--- src/rtl/mtf_cache_array.sv ---
// Move-to-front associative cache array. Cells are ordered MRU (cell 0) to
// LRU (cell CELL_CNT-1). A hit rotates the hit cell to the front; a miss
// optionally writes back a dirty LRU cell, optionally fills from memory, then
// inserts the new line at the front while the LRU cell falls off the end.
//
// Handshakes: a transfer happens on a rising edge where valid and ready are
// both high. Once raised, valid and its payload stay unchanged until that
// edge. On the CPU side req_ready is the ready; on the memory side
// mem_req_ready is the ready. mem_rvalid is a one-cycle data strobe with no
// back-pressure and is only honoured while waiting for fill data.
module mtf_cache_array #(
  parameter int CELL_CNT = 4,
  parameter int ADDR_W   = 16,
  parameter int DATA_W   = 8
) (
  input  logic              clk,
  input  logic              rst_n,
  input  logic              req_valid,
  output logic              req_ready,
  input  logic              req_we,
  input  logic [ADDR_W-1:0] req_addr,
  input  logic [DATA_W-1:0] req_wdata,
  output logic              resp_valid,
  output logic [DATA_W-1:0] resp_rdata,
  output logic              mem_req_valid,
  input  logic              mem_req_ready,
  output logic              mem_we,
  output logic [ADDR_W-1:0] mem_addr,
  output logic [DATA_W-1:0] mem_wdata,
  input  logic              mem_rvalid,
  input  logic [DATA_W-1:0] mem_rdata,
  output logic [2:0]        dbg_state
);

  localparam int IDX_W = $clog2(CELL_CNT);

  localparam logic [2:0] S_IDLE      = 3'd0;
  localparam logic [2:0] S_LOOKUP    = 3'd1;
  localparam logic [2:0] S_WB_REQ    = 3'd2;
  localparam logic [2:0] S_FILL_REQ  = 3'd3;
  localparam logic [2:0] S_FILL_WAIT = 3'd4;
  localparam logic [2:0] S_RESP      = 3'd5;

  logic [2:0]        state_q;
  logic [2:0]        state_d;

  logic [CELL_CNT-1:0] valid_q;
  logic [CELL_CNT-1:0] dirty_q;
  logic [ADDR_W-1:0]   tag_q  [CELL_CNT];
  logic [DATA_W-1:0]   data_q [CELL_CNT];

  logic              we_q;
  logic [ADDR_W-1:0] addr_q;
  logic [DATA_W-1:0] wdata_q;

  logic [CELL_CNT-1:0] cmp;
  logic [CELL_CNT-1:0] enables;
  logic                hit;
  logic [IDX_W-1:0]    hit_idx;
  logic                lru_dirty;
  logic                do_hit;
  logic                do_insert;
  logic [DATA_W-1:0]   ins_data;

  assign dbg_state = state_q;

  // Per-cell tag compare against the latched request address.
  always_comb begin
    cmp = '0;
    for (int i = 0; i < CELL_CNT; i++) begin
      cmp[i] = valid_q[i] && (tag_q[i] == addr_q);
    end
  end

  // Priority enable: lowest matching index wins; every cell at or above it
  // (toward MRU) is enabled to shift down by one.
  always_comb begin
    hit     = 1'b0;
    hit_idx = '0;
    enables = '0;
    for (int i = CELL_CNT - 1; i >= 0; i--) begin
      if (cmp[i]) begin
        hit     = 1'b1;
        hit_idx = IDX_W'(i);
      end
    end
    for (int j = 0; j < CELL_CNT; j++) begin
      enables[j] = hit && (j <= int'(hit_idx));
    end
  end

  assign lru_dirty = valid_q[CELL_CNT-1] && dirty_q[CELL_CNT-1];
  assign do_hit    = (state_q == S_LOOKUP) && hit;
  // Insert happens directly from LOOKUP for a write with a clean LRU, after
  // the writeback handshake for a write, or when fill data arrives.
  assign do_insert = ((state_q == S_LOOKUP) && !hit && !lru_dirty && we_q) ||
                     ((state_q == S_WB_REQ) && mem_req_ready && we_q) ||
                     ((state_q == S_FILL_WAIT) && mem_rvalid);
  assign ins_data  = (state_q == S_FILL_WAIT) ? mem_rdata : wdata_q;

  // Next-state logic for the request sequencer.
  always_comb begin
    state_d = state_q;
    case (state_q)
      S_IDLE: begin
        if (req_valid && req_ready) state_d = S_LOOKUP;
      end
      S_LOOKUP: begin
        if (hit)            state_d = S_RESP;
        else if (lru_dirty) state_d = S_WB_REQ;
        else if (we_q)      state_d = S_RESP;
        else                state_d = S_FILL_REQ;
      end
      S_WB_REQ: begin
        if (mem_req_ready) state_d = we_q ? S_RESP : S_FILL_REQ;
      end
      S_FILL_REQ: begin
        if (mem_req_ready) state_d = S_FILL_WAIT;
      end
      S_FILL_WAIT: begin
        if (mem_rvalid) state_d = S_RESP;
      end
      S_RESP: state_d = S_IDLE;
      default: state_d = S_IDLE;
    endcase
  end

  // State register.
  always_ff @(posedge clk or negedge rst_n) begin
    if (!rst_n) state_q <= S_IDLE;
    else        state_q <= state_d;
  end

  // Capture the CPU request when it is accepted.
  always_ff @(posedge clk or negedge rst_n) begin
    if (!rst_n) begin
      we_q    <= 1'b0;
      addr_q  <= '0;
      wdata_q <= '0;
    end else if ((state_q == S_IDLE) && req_valid) begin
      we_q    <= req_we;
      addr_q  <= req_addr;
      wdata_q <= req_wdata;
    end
  end

  // Cell array: move-to-front on a hit, full shift-down on an insert.
  always_ff @(posedge clk or negedge rst_n) begin
    if (!rst_n) begin
      valid_q <= '0;
      dirty_q <= '0;
      for (int i = 0; i < CELL_CNT; i++) begin
        tag_q[i]  <= '0;
        data_q[i] <= '0;
      end
    end else if (do_hit) begin
      for (int j = 1; j < CELL_CNT; j++) begin
        if (enables[j]) begin
          valid_q[j] <= valid_q[j-1];
          dirty_q[j] <= dirty_q[j-1];
          tag_q[j]   <= tag_q[j-1];
          data_q[j]  <= data_q[j-1];
        end
      end
      valid_q[0] <= 1'b1;
      tag_q[0]   <= tag_q[hit_idx];
      data_q[0]  <= we_q ? wdata_q : data_q[hit_idx];
      dirty_q[0] <= dirty_q[hit_idx] | we_q;
    end else if (do_insert) begin
      for (int j = 1; j < CELL_CNT; j++) begin
        valid_q[j] <= valid_q[j-1];
        dirty_q[j] <= dirty_q[j-1];
        tag_q[j]   <= tag_q[j-1];
        data_q[j]  <= data_q[j-1];
      end
      valid_q[0] <= 1'b1;
      dirty_q[0] <= we_q;
      tag_q[0]   <= addr_q;
      data_q[0]  <= ins_data;
    end
  end

  // Outputs decoded from state; all zero in IDLE so reset forces them low
  // immediately. req_ready is additionally gated by rst_n.
  always_comb begin
    req_ready     = rst_n && (state_q == S_IDLE);
    resp_valid    = (state_q == S_RESP);
    resp_rdata    = (state_q == S_RESP) ? data_q[0] : '0;
    mem_req_valid = (state_q == S_WB_REQ) || (state_q == S_FILL_REQ);
    mem_we        = (state_q == S_WB_REQ);
    mem_addr      = '0;
    mem_wdata     = '0;
    if (state_q == S_WB_REQ) begin
      mem_addr  = tag_q[CELL_CNT-1];
      mem_wdata = data_q[CELL_CNT-1];
    end else if (state_q == S_FILL_REQ) begin
      mem_addr  = addr_q;
    end
  end

endmodule

--- config.mk ---
export PLATFORM = ihp-sg13g2
export DESIGN_NAME = mtf_cache_array
export DESIGN_NICKNAME = d
export VERILOG_FILES = /design/src/rtl/mtf_cache_array.sv
export SDC_FILE = /design/constraint.sdc
export NUM_CORES = 1
export LEC_CHECK = 0
export BUFFER_PORTS_ARGS = -buffer_cell sg13g2_buf_4
export CAP_MARGIN = 0
export CORE_MARGIN = 30
export CORE_UTILIZATION = 54
export CTS_CLUSTER_SIZE = 8
export DETAILED_ROUTE_END_ITERATION = 10
export PLACE_DENSITY = 0.75
export SKIP_CTS_REPAIR_TIMING = 1
export SYNTH_ARGS = -nofsm -noshare
export SYNTH_HDL_FRONTEND = slang
export SYNTH_SLANG_ARGS = --single-unit
export TNS_END_PERCENT = 5
--- constraint.sdc ---
create_clock -name clk -period 1.96 [get_ports clk]
set_clock_uncertainty 0.1 [all_clocks]
set_input_delay 0 -clock clk [delete_from_list [all_inputs] [get_ports clk]]
set_output_delay 0 -clock clk [all_outputs]
set_load 0.01 [all_outputs]
[After elaboration in Yosys (flattened, before gate mapping)]
Index checks and enable logic that the tools add are counted.
Cells by class
  bitwise gates (word level): 2
  equal/unequal tests: 16
  order comparisons: 5
  multiplexer cells: 50
  reduce and logical (&&, ||, !) cells: 29
Operator list (count)
  64-bit 2-to-1 mux: 2
  16-bit 2-to-1 mux: 7
  8-bit 2-to-1 mux: 9
  16-bit == test: 4
  32-bit 2-to-1 mux: 2
  16-bit binary-select mux with 2-bit select: 1
  3-bit 2-to-1 mux: 7
  1-bit logical AND: 18
  8-bit binary-select mux with 2-bit select: 1
  4-bit 2-to-1 mux: 4
  3-bit one-hot mux with 5 select lines: 1
  2-bit != test, second input constant: 7
  1-bit 2-to-1 mux: 11
  2-bit 2-to-1 mux: 4
  3-bit by 2-bit == test with 1-bit output, second input constant: 2
  3-bit == test, second input constant: 2
  2-bit AND reduction: 3
  2-bit less-or-equal comparator, first input constant: 2
  4-bit AND reduction: 1
  3-bit by 1-bit == test with 1-bit output, second input constant: 1
  3-bit greater-or-equal comparator, second input constant: 1
  3-bit logical NOT: 1
  1-bit logical OR: 3
  2-bit by 3-bit less-than comparator with 1-bit output, second input constant: 1
  other kinds (6): 7
Storage, ports and cells
  register bits: 132
  output and inout bits: 39
  bits of input ports: 38
  logic and storage cells: 122

[Longest topological paths before layout]
Gate-level depths: netlist (run 1).
  depth in word-level cells: 14
  depth in mapped cells: 13
  gate-level depth less buffers: 8

[Least setup slack after synthesis (run 1)]
No wires, ideal clock.
  path kind: register -> register
  start: register addr_q[5]
  end: register tag_q[55] in the netlist's numbering
  stages on the path, launching flop included: 13
  path buffers: 4
  arrival time: 1.677 ns
  data required time: 1.737 ns
  path slack: 0.060 ns
  cell sequence: dfrbpq_1 > buf_8 > xnor2_1 > nand4_1 > nor4_2 > a22oi_1 > nand3_1 > a21oi_2 > buf_8 > a21oi_2 > buf_8 > buf_16 > mux2_2
On the way
  cells in the longest elaborated chain, start to end: 13
RTL lines
  start: declaration: RTL line 53  | logic [ADDR_W-1:0] addr_q;
  start signal: assignment: RTL line 142  | addr_q <= req_addr;
  parallel branches: the longest is 13 deep, another holds 64-bit 2-to-1 mux
  end signal: indexed assignment: RTL line 161  | tag_q[j] <= tag_q[j-1];
  end signal: indexed assignment: RTL line 173  | tag_q[j] <= tag_q[j-1];
  end: declaration: RTL line 49  | logic [ADDR_W-1:0] tag_q [CELL_CNT];
Parallel ways; which one is timed is not known. The select of a mux whose other input is x is not followed.
A chain may end at the register's enable or synchronous reset.

[Final worst setup path (run 1)]
  start: register addr_q[6]
  end: register tag_q[57] in the netlist's numbering
The elaborated chain is that of the path after synthesis.

==> run_results.csv, run 1 <==
group,metric,value,unit
floorplan,io_pins,77,
floorplan,rows,42,
synth,synth_area,13900,um2
outcome,violations,"fanout limit, setup timing",
setup_path,crit_chain,"buf_1 > xnor2_1 > nand4_1 > nor4_2 > a22oi_1 > buf_2 > a21o_1 > buf_8 > buf_4 > a21oi_1 > a22oi_1 > mux2_2",
placement,port_buffers,76,
layout,multi_input_area,6370,um2
clock_network,cts_root_buffer,"buf_8",
worst_hold_path,hp-class,"in2reg",
setup_path,crit_path_frequent_cell,"a22oi_1",
grt,overflow,0,
grt,metal2_usage,20.1,%
setup_path,max_stage_delay,0.22,ns
clock_network,cts_tree,"done",
power_and_ir_drop,power_density,814,nW/um2
layout,fin_nets,1008,
layout,regArea,6500,um2
layout,diodes,0,
setup_path,cpMaxStageDelayCell,"dfrbpq_2",
sta,fmax,505,MHz
sta,rsz0062_at_grt,"yes",
synth,syn_nets,756,
synth,yosysUniqueCellTypes,30,
sta,finalSetupViolCount,4,
setup_path,crit_path_max_fanout,8,
power_and_ir_drop,ir_drop,8020,uV
synth,synthCells,718,
grt,grt.total_usage,8.35,%
sta,slew_headroom,83.0,%
layout,stdcell_count,972,
routing,num_vias,6314,
grt,use_metal3,13.8,%
floorplan,coreArea,25400,um2
floorplan,fp.dieH,220,um
sta,maxSlewViolCount,0,
routing,wire_per_inst,32.1,um
clock_network,path_clk_slew,0.02,ns
layout,syn2layout_area_growth,28.4,%
sta,setup_slack,-0.0197,ns
sta,drv_fanout,1,
grt,grt_start_max_net_pins,17,
sta,fin_setup_tns,-0.0644,ns
setup_path,startpoint_type,"flip-flop",
routing,drcViolationCount,0,
clock_network,cts.sinks,132,
floorplan,start_util,54.7,%
grt,grt_first_pass_wirelength,46500,um
setup_path,required,2.11,ns
run,maxCapViolCount,0,
sta,period_minus_slack,1.98,ns
clock_network,clock_path_buffers,3,
placement,gp_congestion,0.512,
routing,initialDrtViolationCount,393,
floorplan,die-area,48600,um2
layout,drive_gt1_share,25.8,%
routing,antenna_left,0,
floorplan,nWellTaps,0,
routing,vias_per_cell,6.50,
grt,grt.busiest_layer,"Metal2",
clock_network,cts_max_level,5,
routing,dr.pass1.iters,4,
synth,synth_ff_type,"dfrbpq_1",
sta,fin_crit_sh,101,%
placement,dp_hpwl,23400,um
grt,antenna_found_initial,0,
layout,fin_util,70.3,%
sta,hold_viol,0,
synth,synthTopCellsByCount,"132 x dfrbpq_1, 87 x mux2_1, 64 x xnor2_1",
power_and_ir_drop,p_leak,646,nW
outcome,status,"complete, but fails checks",
placement,post_dp_cell_area,15300,um2
grt,grt_use_metal4,0.153,%
sta,tightest_slew,0.426,ns
layout,design_area,17800,um2
setup_path,crit_type,"reg2reg",
synth,synth.most_common_cell,"dfrbpq_1",
setup_path,cp-end-kind,"flip-flop",
synth,yosys_register_bits,132,
grt,first_global_vias,6341,
layout,num-fill-cells,1078,
synth,synth_warnings,1,
synth,synth_area_leader_cell,"dfrbpq_1",
clock_network,worstSkewPairLatency,0.37,ns
synth,syn_avg_cell_area,19.3,um2
clock_network,cts_buffers,49,
synth,ys_seq_area_share,46.6,%
synth,synth_top_area_share,46.6,%
routing,wirelength,31200,um
synth,netlist_top_cells_area,"dfrbpq_1 47%, mux2_1 11%, xnor2_1 6.7%, mux2_2 6.2%, nand2_1 3.1%",
placement,dp.cells,868,
setup_path,cp_data_arrival_time,2.13,ns
floorplan,dieWidth,220,um
[area by class of cell]
type                       instances  area share, %
clock buffer                      49           8.43
timing repair buffer             266           18.5
clock inverter                     4          0.122
sequential                       132           36.4
inverter                          26          0.814
multi-input combinational        495           35.7
[power breakdown]
group	internal [mW]	total (mW)	switching, mW
logic	2.63	4.65	2.02
registers	5.50	6.42	0.923
clock network	2.42	3.44	1.01
total	10.5	14.5	3.96
[kinds of logic after synthesis]
family                    Yosys count  synth area share (%)
and+or+nand+nor                   176                  11.1
DFF                               132                  46.6
muxes                             130                  17.5
AOI/OAI and AO/OA                 125                  9.97
buffers and inverters              91                  8.15
xor gates and xnor gates           64                  6.69
[critical path, delay by kind of cell, from the launching register on]
family / cells / cell delay (ns)
mux: 1 / 0.14
flops: 1 / 0.22
simple gates: 2 / 0.41
xor+xnor: 1 / 0.12
buf+inv: 4 / 0.41
compound gates: 4 / 0.45
[path summary, 6_finish.rpt]
| path | start | end | slack [ns] | cells after the start |
|---|---|---|---|---|
| max reg2reg | addr_q[6]$_DFFE_PN0P_ | tag_q[57]$_DFFE_PN0P_ | -0.02 | 12 |
| min | req_addr[15] | addr_q[15]$_DFFE_PN0P_ | 0.10 | 3 |
| min reg2reg | wdata_q[2]$_DFFE_PN0P_ | wdata_q[2]$_DFFE_PN0P_ | 0.23 | 1 |
| min in group asynchronous | rst_n | wdata_q[3]$_DFFE_PN0P_ | 0.25 | 3 |
| max in group asynchronous | rst_n | tag_q[45]$_DFFE_PN0P_ | 0.84 | 5 |
| max | addr_q[6]$_DFFE_PN0P_ | tag_q[57]$_DFFE_PN0P_ | -0.02 | 12 |
[state kept, by name, summed over array words and instances, names as in the netlist]
name,cells
dirty_q,4
tag_q,64
data_q,32
addr_q,16
valid_q,4
dbg_state,3
wdata_q,8
we_q,1
[through the flow]
stage | setup slack [ns] | power [mW] | hold slack [ns]
5_1_grt | -0.0744 | 15.1 | 0.0772
3_3_place_gp | -0.157 | 10.6 | 0.0950
6_report | -0.0197 | 14.5 | 0.101
4_1_cts | -0.169 | 14.2 | -0.300
3_5_place_dp | -0.153 | 10.8 | 0.0959
2_1_floorplan | 0.0603 | 9.50 | -0.0293
[routing by layer]
layer   wire length, um  share of wire (%)
Metal2            15900                 51
Metal3            14000                 45
Metal4             1250                4.0
Metal5               32               0.10
[cells in the final DEF (no fill, tap or decap), types with 4 or more instances in the layout]
cell and count:
mux2_1 87, nand4_1 12, buf_4 87, xnor2_1 64, dlygate4sd3_1 38, buf_8 53, dfrbpq_1 116, and2_1 25
and3_1 10, a22oi_1 21, a221oi_1 19, a21o_1 26, buf_2 16, nand3_1 23, inv_1 28, nor2b_1 8
mux2_2 43, a21oi_2 9, nor2_1 16, buf_16 17, nand2_1 59, nand2b_1 9, a21oi_1 33, dfrbpq_2 16
buf_1 104, nor4_2 4, o21ai_1 17, nor3_1 4
No activity file was read; power rests on OpenSTA's default activity.
==> inputs of run 2 (changes only) <==
- CORE_ASPECT_RATIO: not set -> 0.9
- SLEW_MARGIN: not set -> 10
==> run 2 against run 1 <==
  * Utilization is 0.98 points higher
  * Largest power group unchanged
  * Non-clock buffer count grew 21
  * The flow still finishes with violations (fanout limit, setup timing)
  * Critical path depth stayed put
==> run_results.csv, run 2 (synthesis gave the netlist of run 1 again) <==
group,metric,value,unit
layout,syn2layout_area_growth,30.7,%
sta,maxSlewViolCount,0,
setup_path,required,2.11,ns
layout,largestRegisters,"tag_q: 64 flops, data_q: 32 flops, addr_q: 16 flops",
routing,metal3_length,13800,um
sta,fin_hold_ws,0.0995,ns
setup_path,crit_path_max_fanout,8,
sta,hold_viol,0,
clock_network,cts_buffers,49,
layout,largest_reg_flops,64,
layout,diodes,0,
placement,port_buffers,76,
routing,vias_per_cell,6.40,
sta,finalSetupViolCount,73,
clock_network,cts_root_buffer,"buf_8",
sta,fmax,493,MHz
layout,design_area,18200,um2
routing,antenna_left,0,
clock_network,cts.sinks,132,
layout,mostFrequentLayoutCell,"dfrbpq_1",
placement,gp_congestion,0.503,
worst_hold_path,hp-class,"in2async",
grt,first_global_vias,6336,
routing,routedLengthmetal2,16200,um
sta,rsz0062_at_grt,"yes",
setup_path,cp_data_arrival_time,2.18,ns
placement,dp_hpwl,22700,um
layout,fin_util,71.3,%
routing,drcViolationCount,0,
sta,tightest_slew,0.260,ns
floorplan,die-area,48600,um2
floorplan,nWellTaps,0,
setup_path,cp-end-kind,"flip-flop",
floorplan,coreArea,25500,um2
floorplan,dieWidth,229,um
sta,period_minus_slack,2.03,ns
layout,regMostFlops,"tag_q",
outcome,violations,"fanout limit, setup timing",
clock_network,clock_path_buffers,3,
grt,grt.total_usage,8.26,%
power_and_ir_drop,ir_drop,10100,uV
routing,dr.pass1.iters,5,
routing,num_vias,6353,
grt,overflow,0,
outcome,status,"complete, but fails checks",
floorplan,rows,40,
floorplan,fp.dieH,212,um
setup_path,startpoint_type,"flip-flop",
routing,initialDrtViolationCount,412,
run,maxCapViolCount,0,
routing,wire_per_inst,31.4,um
routing,dr_wl_metal4,1060,um
routing,wirelength,31200,um
setup_path,crit_type,"reg2reg",
layout,final_cell_mix,"113 x dfrbpq_1, 111 x buf_1, 87 x mux2_1",
sta,slew_headroom,89.6,%
power_and_ir_drop,p_leak,647,nW
floorplan,io_pins,77,
sta,setup_slack,-0.0698,ns
clock_network,cts_max_level,5,
clock_network,worstSkewPairLatency,0.37,ns
clock_network,path_clk_slew,0.03,ns
grt,grt_start_max_net_pins,17,
layout,stdcell_count,993,
grt,antenna_found_initial,0,
power_and_ir_drop,finalPower,14.8,mW
sta,fin_crit_sh,104,%
layout,drive_gt1_share,26.6,%
power_and_ir_drop,power_density,814,nW/um2
clock_network,cts_tree,"done",
layout,fin_nets,1029,
grt,grt_first_pass_wirelength,45900,um
placement,dp.cells,885,
sta,drv_fanout,1,
floorplan,start_util,54.5,%
placement,post_dp_cell_area,15600,um2
run 2: changes by cell type in the layout (fill, tap and decap cells not counted), sizes merged:
cell  previous run  this run
buf            277       298
run 2: power by group:
| group | internal [mW] | switching [mW] |
|---|---|---|
| clock network | 2.42 | 1.04 |
| logic | 2.83 | 2.16 |
| registers | 5.50 | 0.822 |
run 2: area by class of cell:
type | count | area [um2]
clock buffers | 49 | 1500
repair buffers | 287 | 3630
flip-flops and latches | 132 | 6500
multi-input cells | 495 | 6350
fillers | 1028 | 7320
inverters | 26 | 143
clock inverters | 4 | 21.8
run 2: worst paths after layout:
kind	from	slack, ns	to	depth (start not counted)
worst max-delay path	addr_q[3]$_DFFE_PN0P_	-0.07	tag_q[56]$_DFFE_PN0P_	12
worst min-delay path	rst_n	0.1	dbg_state[1]$_DFFE_PN0P_	2
worst max register to register	addr_q[3]$_DFFE_PN0P_	-0.07	tag_q[56]$_DFFE_PN0P_	12
worst min register to register	valid_q[0]$_DFFE_PN0P_	0.20	valid_q[0]$_DFFE_PN0P_	1
max in group asynchronous	rst_n	0.84	addr_q[11]$_DFFE_PN0P_	5
min in group clk	req_addr[7]	0.10	addr_q[7]$_DFFE_PN0P_	3
run 2: per-layer routing:
| layer | vias up | part of all wire (%) | GRT usage, % |
|---|---|---|---|
| Metal1 | 3169 | - | - |
| Metal2 | 2978 | 52 | 20.1 |
| Metal3 | 198 | 44 | 13.4 |
| Metal4 | 8 | 3.4 | 0.170 |
| Metal5 | - | 0.24 | 0 |
run 2: stage by stage:
step	setup slack (ns)	TNS (ns)
2_1_floorplan	0.0603	0
3_3_place_gp	-0.107	-6.95
3_5_place_dp	-0.124	-6.12
4_1_cts	-0.164	-8.10
5_1_grt	-0.183	-11.25
6_report	-0.0698	-2.33
run 2: critical path: stages (launching register included):
cell	delay, ns
dfrbpq_2	0.22
xnor2_1	0.10
nand4_1	0.24
nor4_2	0.22
buf_2	0.13
a22oi_1	0.11
buf_4	0.13
a21o_1	0.16
buf_8	0.11
buf_8	0.08
a21oi_1	0.07
a22oi_1	0.08
mux2_2	0.15
